## src/rtl/fp_mul_seq.sv

```systemverilog
// Sequential single-precision multiplier: shift-add mantissa product, one bit per cycle,
// then a one-cycle normalize/round/pack step; result held until the consumer accepts it.
module fp_mul_seq #(
  parameter int MANT_W = 24,
  parameter int EXP_W  = 8
) (
  input  logic                    clk,
  input  logic                    rst,
  input  logic                    in_valid,
  output logic                    in_ready,
  input  logic [EXP_W+MANT_W-1:0] a,
  input  logic [EXP_W+MANT_W-1:0] b,
  output logic                    out_valid,
  input  logic                    out_ready,
  output logic [EXP_W+MANT_W-1:0] result,
  output logic                    flag_inf,
  output logic                    flag_zero
);

  localparam int DW   = EXP_W + MANT_W;
  localparam int FW   = MANT_W - 1;
  localparam int PW   = 2 * MANT_W;
  localparam int EW   = EXP_W + 2;
  localparam int CW   = $clog2(MANT_W);
  localparam int BIAS = 2 ** (EXP_W - 1) - 1;
  localparam logic signed [EW-1:0] E_MAX = EW'(2 ** EXP_W - 1);
  localparam logic signed [EW-1:0] E_ONE = EW'(1);

  typedef enum logic [1:0] {IDLE, MUL, NORM, DONE} state_t;

  state_t                 state, state_nxt;
  logic                   sign;
  logic [MANT_W-1:0]      a_m, b_m;
  logic [PW-1:0]          prod;
  logic [CW-1:0]          cnt;
  logic signed [EW-1:0]   e_sum;

  logic [EXP_W-1:0] a_exp, b_exp;
  logic             in_sign, any_max, any_zero;

  assign a_exp    = a[DW-2 -: EXP_W];
  assign b_exp    = b[DW-2 -: EXP_W];
  assign in_sign  = a[DW-1] ^ b[DW-1];
  assign any_max  = (&a_exp) | (&b_exp);
  assign any_zero = (a_exp == '0) | (b_exp == '0);

  always_comb begin
    state_nxt = state;
    in_ready  = 1'b0;
    out_valid = 1'b0;
    case (state)
      IDLE: begin
        in_ready = 1'b1;
        if (in_valid) state_nxt = (any_max | any_zero) ? DONE : MUL;
      end
      MUL:  if (cnt == '0) state_nxt = NORM;
      NORM: state_nxt = DONE;
      DONE: begin
        out_valid = 1'b1;
        if (out_ready) state_nxt = IDLE;
      end
      default: state_nxt = IDLE;
    endcase
  end

  // Normalize, round to nearest even, and detect exponent range on the finished product.
  logic [FW-1:0]        frac_t, frac_r;
  logic [FW:0]          frac_sum;
  logic                 guard, sticky, rnd;
  logic signed [EW-1:0] e_n, e_r;

  always_comb begin
    if (prod[PW-1]) begin
      frac_t = prod[PW-2:MANT_W];
      guard  = prod[MANT_W-1];
      sticky = |prod[MANT_W-2:0];
      e_n    = e_sum + E_ONE;
    end else begin
      frac_t = prod[PW-3:MANT_W-1];
      guard  = prod[MANT_W-2];
      sticky = |prod[MANT_W-3:0];
      e_n    = e_sum;
    end
    rnd      = guard & (sticky | frac_t[0]);
    frac_sum = {1'b0, frac_t} + {{FW{1'b0}}, rnd};
    e_r      = e_n + (frac_sum[FW] ? E_ONE : '0);
    frac_r   = frac_sum[FW] ? '0 : frac_sum[FW-1:0];
  end

  always_ff @(posedge clk) begin
    if (rst) begin
      state     <= IDLE;
      sign      <= 1'b0;
      a_m       <= '0;
      b_m       <= '0;
      prod      <= '0;
      cnt       <= '0;
      e_sum     <= '0;
      result    <= '0;
      flag_inf  <= 1'b0;
      flag_zero <= 1'b0;
    end else begin
      state <= state_nxt;
      case (state)
        IDLE: if (in_valid) begin
          sign  <= in_sign;
          a_m   <= {1'b1, a[FW-1:0]};
          b_m   <= {1'b1, b[FW-1:0]};
          e_sum <= EW'({2'b00, a_exp}) + EW'({2'b00, b_exp}) - EW'(BIAS);
          prod  <= '0;
          cnt   <= CW'(MANT_W - 1);
          if (any_max) begin
            result   <= {in_sign, {EXP_W{1'b1}}, {FW{1'b0}}};
            flag_inf <= 1'b1;
          end else if (any_zero) begin
            result    <= {in_sign, {(DW-1){1'b0}}};
            flag_zero <= 1'b1;
          end
        end
        MUL: begin
          // MSB-first: shift the partial product and add the multiplicand when the bit is set.
          if (b_m[cnt]) prod <= {prod[PW-2:0], 1'b0} + {{MANT_W{1'b0}}, a_m};
          else          prod <= {prod[PW-2:0], 1'b0};
          if (cnt != '0) cnt <= cnt - 1'b1;
        end
        NORM: begin
          if (e_r >= E_MAX) begin
            result   <= {sign, {EXP_W{1'b1}}, {FW{1'b0}}};
            flag_inf <= 1'b1;
          end else if (e_r < E_ONE) begin
            result    <= {sign, {(DW-1){1'b0}}};
            flag_zero <= 1'b1;
          end else begin
            result <= {sign, e_r[EXP_W-1:0], frac_r};
          end
        end
        DONE: if (out_ready) begin
          flag_inf  <= 1'b0;
          flag_zero <= 1'b0;
        end
        default: ;
      endcase
    end
  end

endmodule

```

## config.mk

```make
export PLATFORM = asap7
export DESIGN_NAME = fp_mul_seq
export DESIGN_NICKNAME = d
export VERILOG_FILES = /design/src/rtl/fp_mul_seq.sv
export SDC_FILE = /design/constraint.sdc
export NUM_CORES = 1
export LEC_CHECK = 0
export BUFFER_PORTS_ARGS = -buffer_cell BUFx2_ASAP7_75t_R
export CAP_MARGIN = 0
export CORE_UTILIZATION = 55
export CORNER = BC
export DETAILED_ROUTE_END_ITERATION = 10
export PLACE_DENSITY = 0.73
export SYNTH_ARGS = -nofsm -noshare
export SYNTH_HDL_FRONTEND = slang
export SYNTH_SLANG_ARGS = --single-unit
```

## constraint.sdc

```tcl
# times in ps, capacitances in fF
create_clock -name clk -period 617 [get_ports clk]
set_clock_uncertainty 20 [all_clocks]
set_input_delay 30.85 -clock clk [delete_from_list [all_inputs] [get_ports clk]]
set_output_delay 30.85 -clock clk [all_outputs]
set_load 3 [all_outputs]
```

==> results of run 1 <==
==> where the power goes <==
part | switching, uW | total [uW] | internal (uW) | leakage, uW
sequential | 66.8 | 498 | 431 | 0.0240
combinational | 230 | 499 | 269 | 0.0886
clock | 182 | 357 | 175 | 0.00462
==> metal layers <==
layer	up-vias	GRT usage, %
M1	4606	-
M2	6207	24.9
M3	539	22.1
M4	77	2.46
M5	2	1.85
M6	0	0
M7	-	0
==> cell type report <==
type	count	area, sq um
multi-input cells	859	97.0
inverters	116	5.12
clock buffers	17	3.37
flip-flops and latches	147	42.9
well taps	122	3.56
clock inverters	15	2.99
fillers	1451	97.6
repair buffers	280	20.5
==> placed cells by master (no fill, tap or decap), drive strengths merged, types with 7 or more instances in the layout <==
cell      n
BUF     297
DFFHQN  147
INV     125
NAND2   102
OA211    94
XNOR2    75
OR2      69
AO21     58
AND2     57
OAI22    50
OR3      47
XOR2     39
NOR2     37
OA21     35
AND3     33
AND4     23
OAI21    21
MAJ      21
AO32     19
OR4      18
OR5      10
AO31      7
FA        7
==> flip-flops by register name (all words and copies together) (netlist names) <==
| register | count |
|---|---|
| result | 32 |
| sign | 1 |
| cnt | 5 |
| b_m | 23 |
| flag_zero | 1 |
| flag_inf | 1 |
| prod | 48 |
| e_sum | 10 |
| a_m | 24 |
| state | 2 |
==> metrics by stage <==
| stage | std cells | power, uW | util, % | worst slack (ps) | instance area [sq um] |
|---|---|---|---|---|---|
| 2_1_floorplan | 1218 | 923 | - | 254 | 152 |
| 4_1_cts | 1544 | 1350 | 63.9 | 189 | 175 |
| 6_report | 1556 | 1350 | 64.2 | 184 | 175 |
| 3_5_place_dp | 1352 | 968 | 57.3 | 185 | 157 |
| 5_1_grt | 1556 | 1390 | 64.2 | 176 | 175 |
| 3_3_place_gp | 1352 | 965 | 57.3 | 189 | 157 |
==> cell families after synthesis <==
kind of cell / count (synthesis)
xor gates and xnor gates: 114
and+or+nand+nor: 407
DFF: 147
adders and majority gates: 28
buffers and inverters: 212
AOI/OAI and AO/OA: 310
==> final timing paths <==
kind              depth (start not counted)    endpoint        from
setup reg to reg                         11  result[19]    prod[47]
hold / removal                            5      b_m[0]        b[0]
hold reg to reg                           1  result[15]  result[15]
setup / recovery                         11  result[19]    prod[47]
==> cells in the mapped netlist (all sizes together) <==
master    n
AND2     57
AND3     33
AND4     23
AND5      6
AO21     58
AO211     2
AO22      4
AO221     5
AO31      7
AO32     19
AOI21     5
AOI211    5
BUF      96
DFFHQN  147
FA        7
INV     116
MAJ      21
NAND2   102
NAND3     2
NOR2     37
NOR3      3
OA21     35
OA211    94
OA22      2
OA31      2
OA33      1
OAI21    21
OAI22    50
OR2      69
OR3      47
OR4      18
OR5      10
XNOR2    75
XOR2     39
==> worst min-delay path: stages <==
cell and delay, ps:
BUFx2 11, BUFx2 12, BUFx2 12, OA211x2 20, BUFx2 13
==> timing repair <==
item / in CTS / in global routing
resized for setup: 0 / 0
hold buffers: 160 / 12
endpoints found under the hold margin: 61 / 12
==> impl_metrics.env, run 1 <==
export IMPL_syn_nets=1293
export IMPL_drtIter0Drc=295
export IMPL_grt_pass1_wl_um=4890
export IMPL_crit_slowest_cell="DFFHQNx1"
export IMPL_coreArea_sq_um=273
export IMPL_cp_top_family="simple AND/OR/NAND/NOR gates"
export IMPL_cp_end_kind="register"
export IMPL_relSlewSlack_pct=30.1
export IMPL_cts_tree="built"
export IMPL_first_global_vias=10600
export IMPL_area_growth_pct=15.1
export IMPL_vias=11400
export IMPL_power_density_nw_per_um2=7720
export IMPL_numPortBuffers=103
export IMPL_worstSkewPairLatency_ps=65
export IMPL_yosys_area_top_type="DFFHQNx1"
export IMPL_wl_m4_um=237
export IMPL_synth_compound_area_share_pct=24.5
export IMPL_worst_pin_slew_ps=224
export IMPL_wirelength_um=3030
export IMPL_worst_path_max_fanout=18
export IMPL_path_cells="BUFx3 > AND2x4 > AO21x1 > OR5x2 > OR4x1 > OR5x1 > AO22x2 > OA31x2 > OA211x2 > AND2x4 > AO32x1"
export IMPL_yosysWarnings=1
export IMPL_dieHeight_um=18.6
export IMPL_syn_inst=1218
export IMPL_critPathLaunchType="register"
export IMPL_nets=1496
export IMPL_gp_congestion=0.580
export IMPL_die_area_sq_um=348
export IMPL_syn_area_per_cell_sq_um=0.125
export IMPL_drc=0
export IMPL_grt_usage_pct=10.6
export IMPL_cp_arrival_ps=473
export IMPL_firstDrtPassIters=4
export IMPL_hold_class="in2reg"
export IMPL_yosysSeqAreaShare_pct=28.1
export IMPL_report_final_slew_viol_count=0
export IMPL_ys_top_cells_by_area="DFFHQNx1, XNOR2x2, OA211x2"
export IMPL_fin_crit_ps=433
export IMPL_hold_violations=0
export IMPL_worst_path_buf_inv=1
export IMPL_status="finished, final reports clean"
export IMPL_clockBufferDepth=2
export IMPL_rows=61
export IMPL_cp_data_required_time_ps=657
export IMPL_path_common_cell="AND2x4"
export IMPL_ant_nets=0
export IMPL_p_leak_uw=0.117
export IMPL_synthDistinctLibCells=43
export IMPL_h_tree_depth=4
export IMPL_period_share_pct=70.1
export IMPL_synth_top_cell_area_share_pct=28.1
export IMPL_peakVddDrop_mv=3.75
export IMPL_clock_sinks=147
export IMPL_wl_m2_um=1190
export IMPL_critPathKind="reg2reg"
export IMPL_slowest_delay_ps=78
export IMPL_cts_setup_buffers=0
export IMPL_numCtsBuffers=17
export IMPL_wl_m3_um=1530
export IMPL_initial_utilization_pct=55.8
export IMPL_wl_per_cell_um=1.95
export IMPL_top_layer="M6"
export IMPL_synth_comb_area_leader="compound AO/OA/AOI/OAI gates"
export IMPL_fmax_mhz=2310
export IMPL_layout_drive_gt1_share_pct=50.3
export IMPL_viasPerCell=7.35
export IMPL_fp_dieW_um=18.6
export IMPL_grt_max_degree=101
export IMPL_hpwlAfterDp_um=2110
export IMPL_overflow=0
export IMPL_clkTransAtPathRegs_ps=18
export IMPL_yosys_area_share_adder_pct=2.75
export IMPL_clockRootBuffer="BUFx4"
export IMPL_synth_xor_area_share_pct=12.0
export IMPL_ios=104
export IMPL_finalSetupViolations=0
export IMPL_r2r_setup_slack_ps=184
export IMPL_synth_area_sq_um=152
export IMPL_hold_ws_ps=1.14
export IMPL_cap_violations=0
export IMPL_diodes=0
export IMPL_setup_tns_ps=0
export IMPL_synth_simple_area_share_pct=24.4
export IMPL_rsz0062_at_grt="false"
export IMPL_synth_seq_cells=147
Note: power is estimated with default switching activity, not from simulation.
==> run 2: changes to the inputs <==
==> constraint.sdc (replaced) <==
# times in ps, capacitances in fF
create_clock -name clk -period 440 [get_ports clk]
set_clock_uncertainty 20 [all_clocks]
set_input_delay 22 -clock clk [delete_from_list [all_inputs] [get_ports clk]]
set_output_delay 22 -clock clk [all_outputs]
set_load 3 [all_outputs]
==> impl_metrics.env, run 2 (synthesis gave the netlist of run 1 again) <==
export IMPL_status="finished, final reports clean"
export IMPL_cp_arrival_ps=433
export IMPL_numCtsBuffers=17
export IMPL_fin_cells=1611
export IMPL_r2r_end="result[8]"
export IMPL_reg2reg_from="prod[47]"
export IMPL_fmax_mhz=2540
export IMPL_worstSkewPairLatency_ps=64
export IMPL_hold_end="e_sum[2]"
export IMPL_regArea_sq_um=42.9
export IMPL_setup_tns_ps=0
export IMPL_cap_violations=0
export IMPL_reg2reg_depth=11
export IMPL_viasPerCell=7.13
export IMPL_placed_cells=1362
export IMPL_share_comb_of_total_power_pct=38.2
export IMPL_cts_tree="built"
export IMPL_coreArea_sq_um=273
export IMPL_peakVddDrop_mv=6.29
export IMPL_area_growth_pct=17.7
export IMPL_regMostFlops="prod"
export IMPL_fp_dieW_um=18.6
export IMPL_final_cell_mix="BUFx2, DFFHQNx1, INVx1, NAND2x1, OA211x2"
export IMPL_clkTransAtPathRegs_ps=14
export IMPL_seq_power_share_pct=35.1
export IMPL_clockBufferDepth=2
export IMPL_cts_resized=0
export IMPL_hpwlAfterDp_um=2170
export IMPL_firstDrtPassIters=4
export IMPL_fill_cells=1427
export IMPL_clock_sinks=147
export IMPL_hold_violations=0
export IMPL_path_cells="BUFx6f > NAND2x1 > OA211x2 > INVx1 > OR4x1 > OR5x1 > AO22x2 > OA31x2 > OA211x2 > AND2x4 > AO32x1"
export IMPL_worst_path_max_fanout=27
export IMPL_critPathKind="reg2reg"
export IMPL_dieHeight_um=18.6
export IMPL_clockRootBuffer="BUFx4"
export IMPL_critPathLaunchType="register"
export IMPL_power_density_nw_per_um2=10800
export IMPL_grt_max_degree=66
export IMPL_gp_congestion=0.590
export IMPL_wirelength_um=3100
export IMPL_p_leak_uw=0.121
export IMPL_wl_per_cell_um=1.93
export IMPL_hold_ws_ps=1.17
export IMPL_ios=104
export IMPL_multi_input_area_sq_um=97.0
export IMPL_relSlewSlack_pct=47.0
export IMPL_p_sw_uw=666
export IMPL_first_global_vias=10800
export IMPL_largest_reg_flops=48
export IMPL_finalSetupViolations=0
export IMPL_drc=0
export IMPL_rows=61
export IMPL_path_common_cell="OA211x2"
export IMPL_cp_data_required_time_ps=480
export IMPL_vias=11500
export IMPL_cp_end_kind="register"
export IMPL_final_common_cell="BUFx2"
export IMPL_grt_usage_pct=10.9
export IMPL_die_area_sq_um=348
export IMPL_swShare_pct=34.4
export IMPL_r2r_setup_slack_ps=47
export IMPL_pwr_share_clk_pct=26.7
export IMPL_report_final_slew_viol_count=0
export IMPL_worst_pin_slew_ps=170
export IMPL_total_power_uw=1930
export IMPL_fin_crit_ps=393
export IMPL_h_tree_depth=4
export IMPL_holdPathStages=5
export IMPL_internal_power_uw=1270
export IMPL_nets=1551
export IMPL_numPortBuffers=103
export IMPL_crit_slowest_cell="DFFHQNx1"
export IMPL_crit_start="prod[47]"
export IMPL_grt_pass1_wl_um=5040
export IMPL_slowest_delay_ps=72
export IMPL_layout_drive_gt1_share_pct=52.1
export IMPL_fin_util_pct=65.7
export IMPL_hold_class="in2reg"
export IMPL_rsz0062_at_grt="false"
export IMPL_min_delay_start="a[24]"
export IMPL_period_share_pct=89.4
export IMPL_diodes=0
export IMPL_overflow=0
export IMPL_drtIter0Drc=301
export IMPL_ant_nets=0
export IMPL_cts_setup_buffers=0
export IMPL_top_regs="prod x48, result x32, a_m x24"
export IMPL_initial_utilization_pct=55.8
run 2: through the flow:
| step | setup slack [ps] | instance area (sq um) |
|---|---|---|
| finish | 46.7 | 179 |
| global route | 35.4 | 179 |
| CTS | 51.3 | 179 |
| detailed placement | 46.7 | 157 |
| global placement | 49.1 | 157 |
| floorplan | 76.7 | 152 |
run 2: routing by layer:
layer / global-route usage, % / part of all wire, % / routed length, um / vias to the layer above
M7: 0 / 0 / 0 / -
M6: 0 / 0 / 0 / 0
M5: 2.02 / 2.0 / 61 / 0
M4: 2.32 / 8.1 / 250 / 71
M3: 23.6 / 51 / 1600 / 530
M2: 24.9 / 39 / 1200 / 6161
M1: - / - / - / 4717
run 2: layout make-up:
type,count,share of cell area [%]
Multi-Input combinational cell,859,54.1
Sequential cell,147,23.9
Timing Repair Buffer,335,13.8
Inverter,116,2.85
Clock buffer,20,2.20
Tap cell,122,1.98
Clock inverter,12,1.21
run 2: worst max-delay path by stage:
stage | endpoint | slack [ps] | depth (start not counted)
2_1_floorplan | result[7] | 77 | 13
3_3_place_gp | result[20] | 49 | 10
3_5_place_dp | result[8] | 47 | 11
4_1_cts | result[8] | 51 | 10
5_1_grt | result[9] | 35 | 11
6_report | result[8] | 47 | 11
run 2: power by group through the flow:
stage / clock (uW) / combinational [uW] / sequential [uW]
global route: 536 / 767 / 683
global placement: 0 / 666 / 695
CTS: 521 / 735 / 679
detailed placement: 0 / 668 / 695
floorplan: 0 / 627 / 667
finish: 517 / 738 / 679
run 2: worst max-delay path: cells and delay by family, from the launching register on:
kind	cells	cell delay [ps]
AOI/OAI and AO/OA	5	129
and+or+nand+nor	4	111
buffers and inverters	2	52
DFF	1	72
run 2: timing repair:
item	in CTS	in global routing
setup endpoints to repair	0	0
hold endpoints to repair	72	1
hold buffers	216	1
==> run 3: changes to the inputs <==
--- a/config.mk
+++ b/config.mk
@@ -9,6 +9,7 @@
 export CAP_MARGIN = 0
 export CORE_UTILIZATION = 55
 export CORNER = BC
+export CTS_BUF_LIST = BUFx4_ASAP7_75t_R
 export DETAILED_ROUTE_END_ITERATION = 10
 export PLACE_DENSITY = 0.73
 export SYNTH_ARGS = -nofsm -noshare
==> impl_metrics.env, run 3 (synthesis gave the netlist of run 1 again) <==
export IMPL_share_comb_of_total_power_pct=41.9
export IMPL_worst_path_buf_inv=2
export IMPL_cts_resized=0
export IMPL_regMostFlops="prod"
export IMPL_overflow=0
export IMPL_slowest_delay_ps=74
export IMPL_grt_pass1_wl_um=5020
export IMPL_placed_cells=1362
export IMPL_grt_max_degree=66
export IMPL_holdPathStages=4
export IMPL_largest_reg_flops=48
export IMPL_swShare_pct=37.0
export IMPL_fin_ws_ps=47.7
export IMPL_worst_pin_slew_ps=171
export IMPL_hold_class="in2reg"
export IMPL_final_common_cell="BUFx2"
export IMPL_p_leak_uw=0.118
export IMPL_top_regs="prod x48, result x32, a_m x24"
export IMPL_initial_utilization_pct=55.8
export IMPL_hpwlAfterDp_um=2170
export IMPL_worst_path_max_fanout=27
export IMPL_cts_tree="built"
export IMPL_crit_cells=11
export IMPL_rsz0062_at_grt="false"
export IMPL_gp_congestion=0.590
export IMPL_h_tree_depth=4
export IMPL_cp_top_family="compound AO/OA/AOI/OAI gates"
export IMPL_crit_slowest_cell="DFFHQNx1"
export IMPL_path_cells="BUFx6f > NAND2x1 > OA211x2 > INVx1 > OR4x1 > OR5x1 > AO22x2 > OA31x2 > OA211x2 > AND2x4 > AO32x1"
export IMPL_clock_sinks=147
export IMPL_drtIter0Drc=321
export IMPL_postCtsHoldBufs=209
export IMPL_critPathLaunchType="register"
export IMPL_layout_drive_gt1_share_pct=51.9
export IMPL_p_sw_uw=650
export IMPL_internal_power_uw=1110
export IMPL_rows=61
export IMPL_vias=11600
export IMPL_grt_usage_pct=10.9
export IMPL_critPathKind="reg2reg"
export IMPL_seq_power_share_pct=38.4
export IMPL_area_growth_pct=16.0
export IMPL_cp_end_kind="register"
export IMPL_fin_cells=1603
export IMPL_finalSetupViolations=0
export IMPL_pre_cts_ws_ps=46.7
export IMPL_final_cell_mix="BUFx2, DFFHQNx1, INVx1, NAND2x1, OA211x2"
export IMPL_status="finished, final reports clean"
export IMPL_fp_dieW_um=18.6
export IMPL_hold_violations=0
export IMPL_fin_crit_ps=392
export IMPL_cp_arrival_ps=429
export IMPL_clockRootBuffer="BUFx4"
export IMPL_path_common_cell="OA211x2"
export IMPL_clkTransAtPathRegs_ps=20
export IMPL_cts_setup_buffers=0
export IMPL_die_area_sq_um=348
export IMPL_first_global_vias=10800
export IMPL_period_share_pct=89.2
export IMPL_fmax_mhz=2550
export IMPL_diodes=0
export IMPL_r2r_setup_slack_ps=48
export IMPL_report_final_slew_viol_count=0
export IMPL_setup_tns_ps=0
export IMPL_ant_nets=0
export IMPL_pwr_share_clk_pct=19.7
export IMPL_power_density_nw_per_um2=9940
export IMPL_ios=104
export IMPL_wl_per_cell_um=1.93
export IMPL_firstDrtPassIters=4
export IMPL_dieHeight_um=18.6
export IMPL_reg2reg_depth=11
export IMPL_worstSkewPairLatency_ps=58
export IMPL_viasPerCell=7.22
export IMPL_cap_violations=0
export IMPL_wirelength_um=3100
export IMPL_numCtsBuffers=17
export IMPL_drc=0
export IMPL_cp_data_required_time_ps=477
export IMPL_relSlewSlack_pct=46.7
export IMPL_clockBufferDepth=2
export IMPL_coreArea_sq_um=273
export IMPL_fin_util_pct=64.7
export IMPL_numPortBuffers=103
export IMPL_nets=1543
export IMPL_peakVddDrop_mv=6.17
export IMPL_hold_ws_ps=3.22
run 3: path summary, 6_finish.rpt:
kind               from         end
max            prod[47]  result[19]
min               a[23]    e_sum[0]
max reg2reg    prod[47]  result[19]
min reg2reg  result[11]  result[11]
run 3: power groups by stage:
stage,combinational [uW],clock [uW],sequential (uW)
after floorplan,627,0,667
after global placement,666,0,695
after detailed placement,668,0,695
after CTS,733,349,675
after global routing,765,364,680
final,736,347,675
run 3: cell type report:
cell class | count | area, sq um
flip-flops and latches | 147 | 42.9
clock inverters | 15 | 2.35
repair buffers | 327 | 24.1
multi-input cells | 859 | 97.0
inverters | 116 | 5.12
clock buffers | 17 | 1.74
well taps | 122 | 3.56
fillers | 1444 | 96.3
run 3: tightest hold or removal path, delay by kind of cell:
family,cells,cell delay [ps]
buffers and inverters,1,14
and+or+nand+nor,2,26
AOI/OAI and AO/OA,1,17
run 3: routing by layer:
layer | track usage (%) | vias to the layer above | routed length [um]
M4 | 2.34 | 72 | 241
M7 | 0 | - | 0
M6 | 0 | 0 | 0
M1 | - | 4701 | -
M2 | 24.8 | 6267 | 1210
M3 | 23.4 | 527 | 1580
M5 | 2.00 | 0 | 63
run 3: stage by stage:
| step | total power, uW | instance area [sq um] |
|---|---|---|
| 3_3_place_gp | 1360 | 157 |
| 4_1_cts | 1760 | 177 |
| 2_1_floorplan | 1290 | 152 |
| 3_5_place_dp | 1360 | 157 |
| 6_report | 1760 | 177 |
| 5_1_grt | 1810 | 177 |
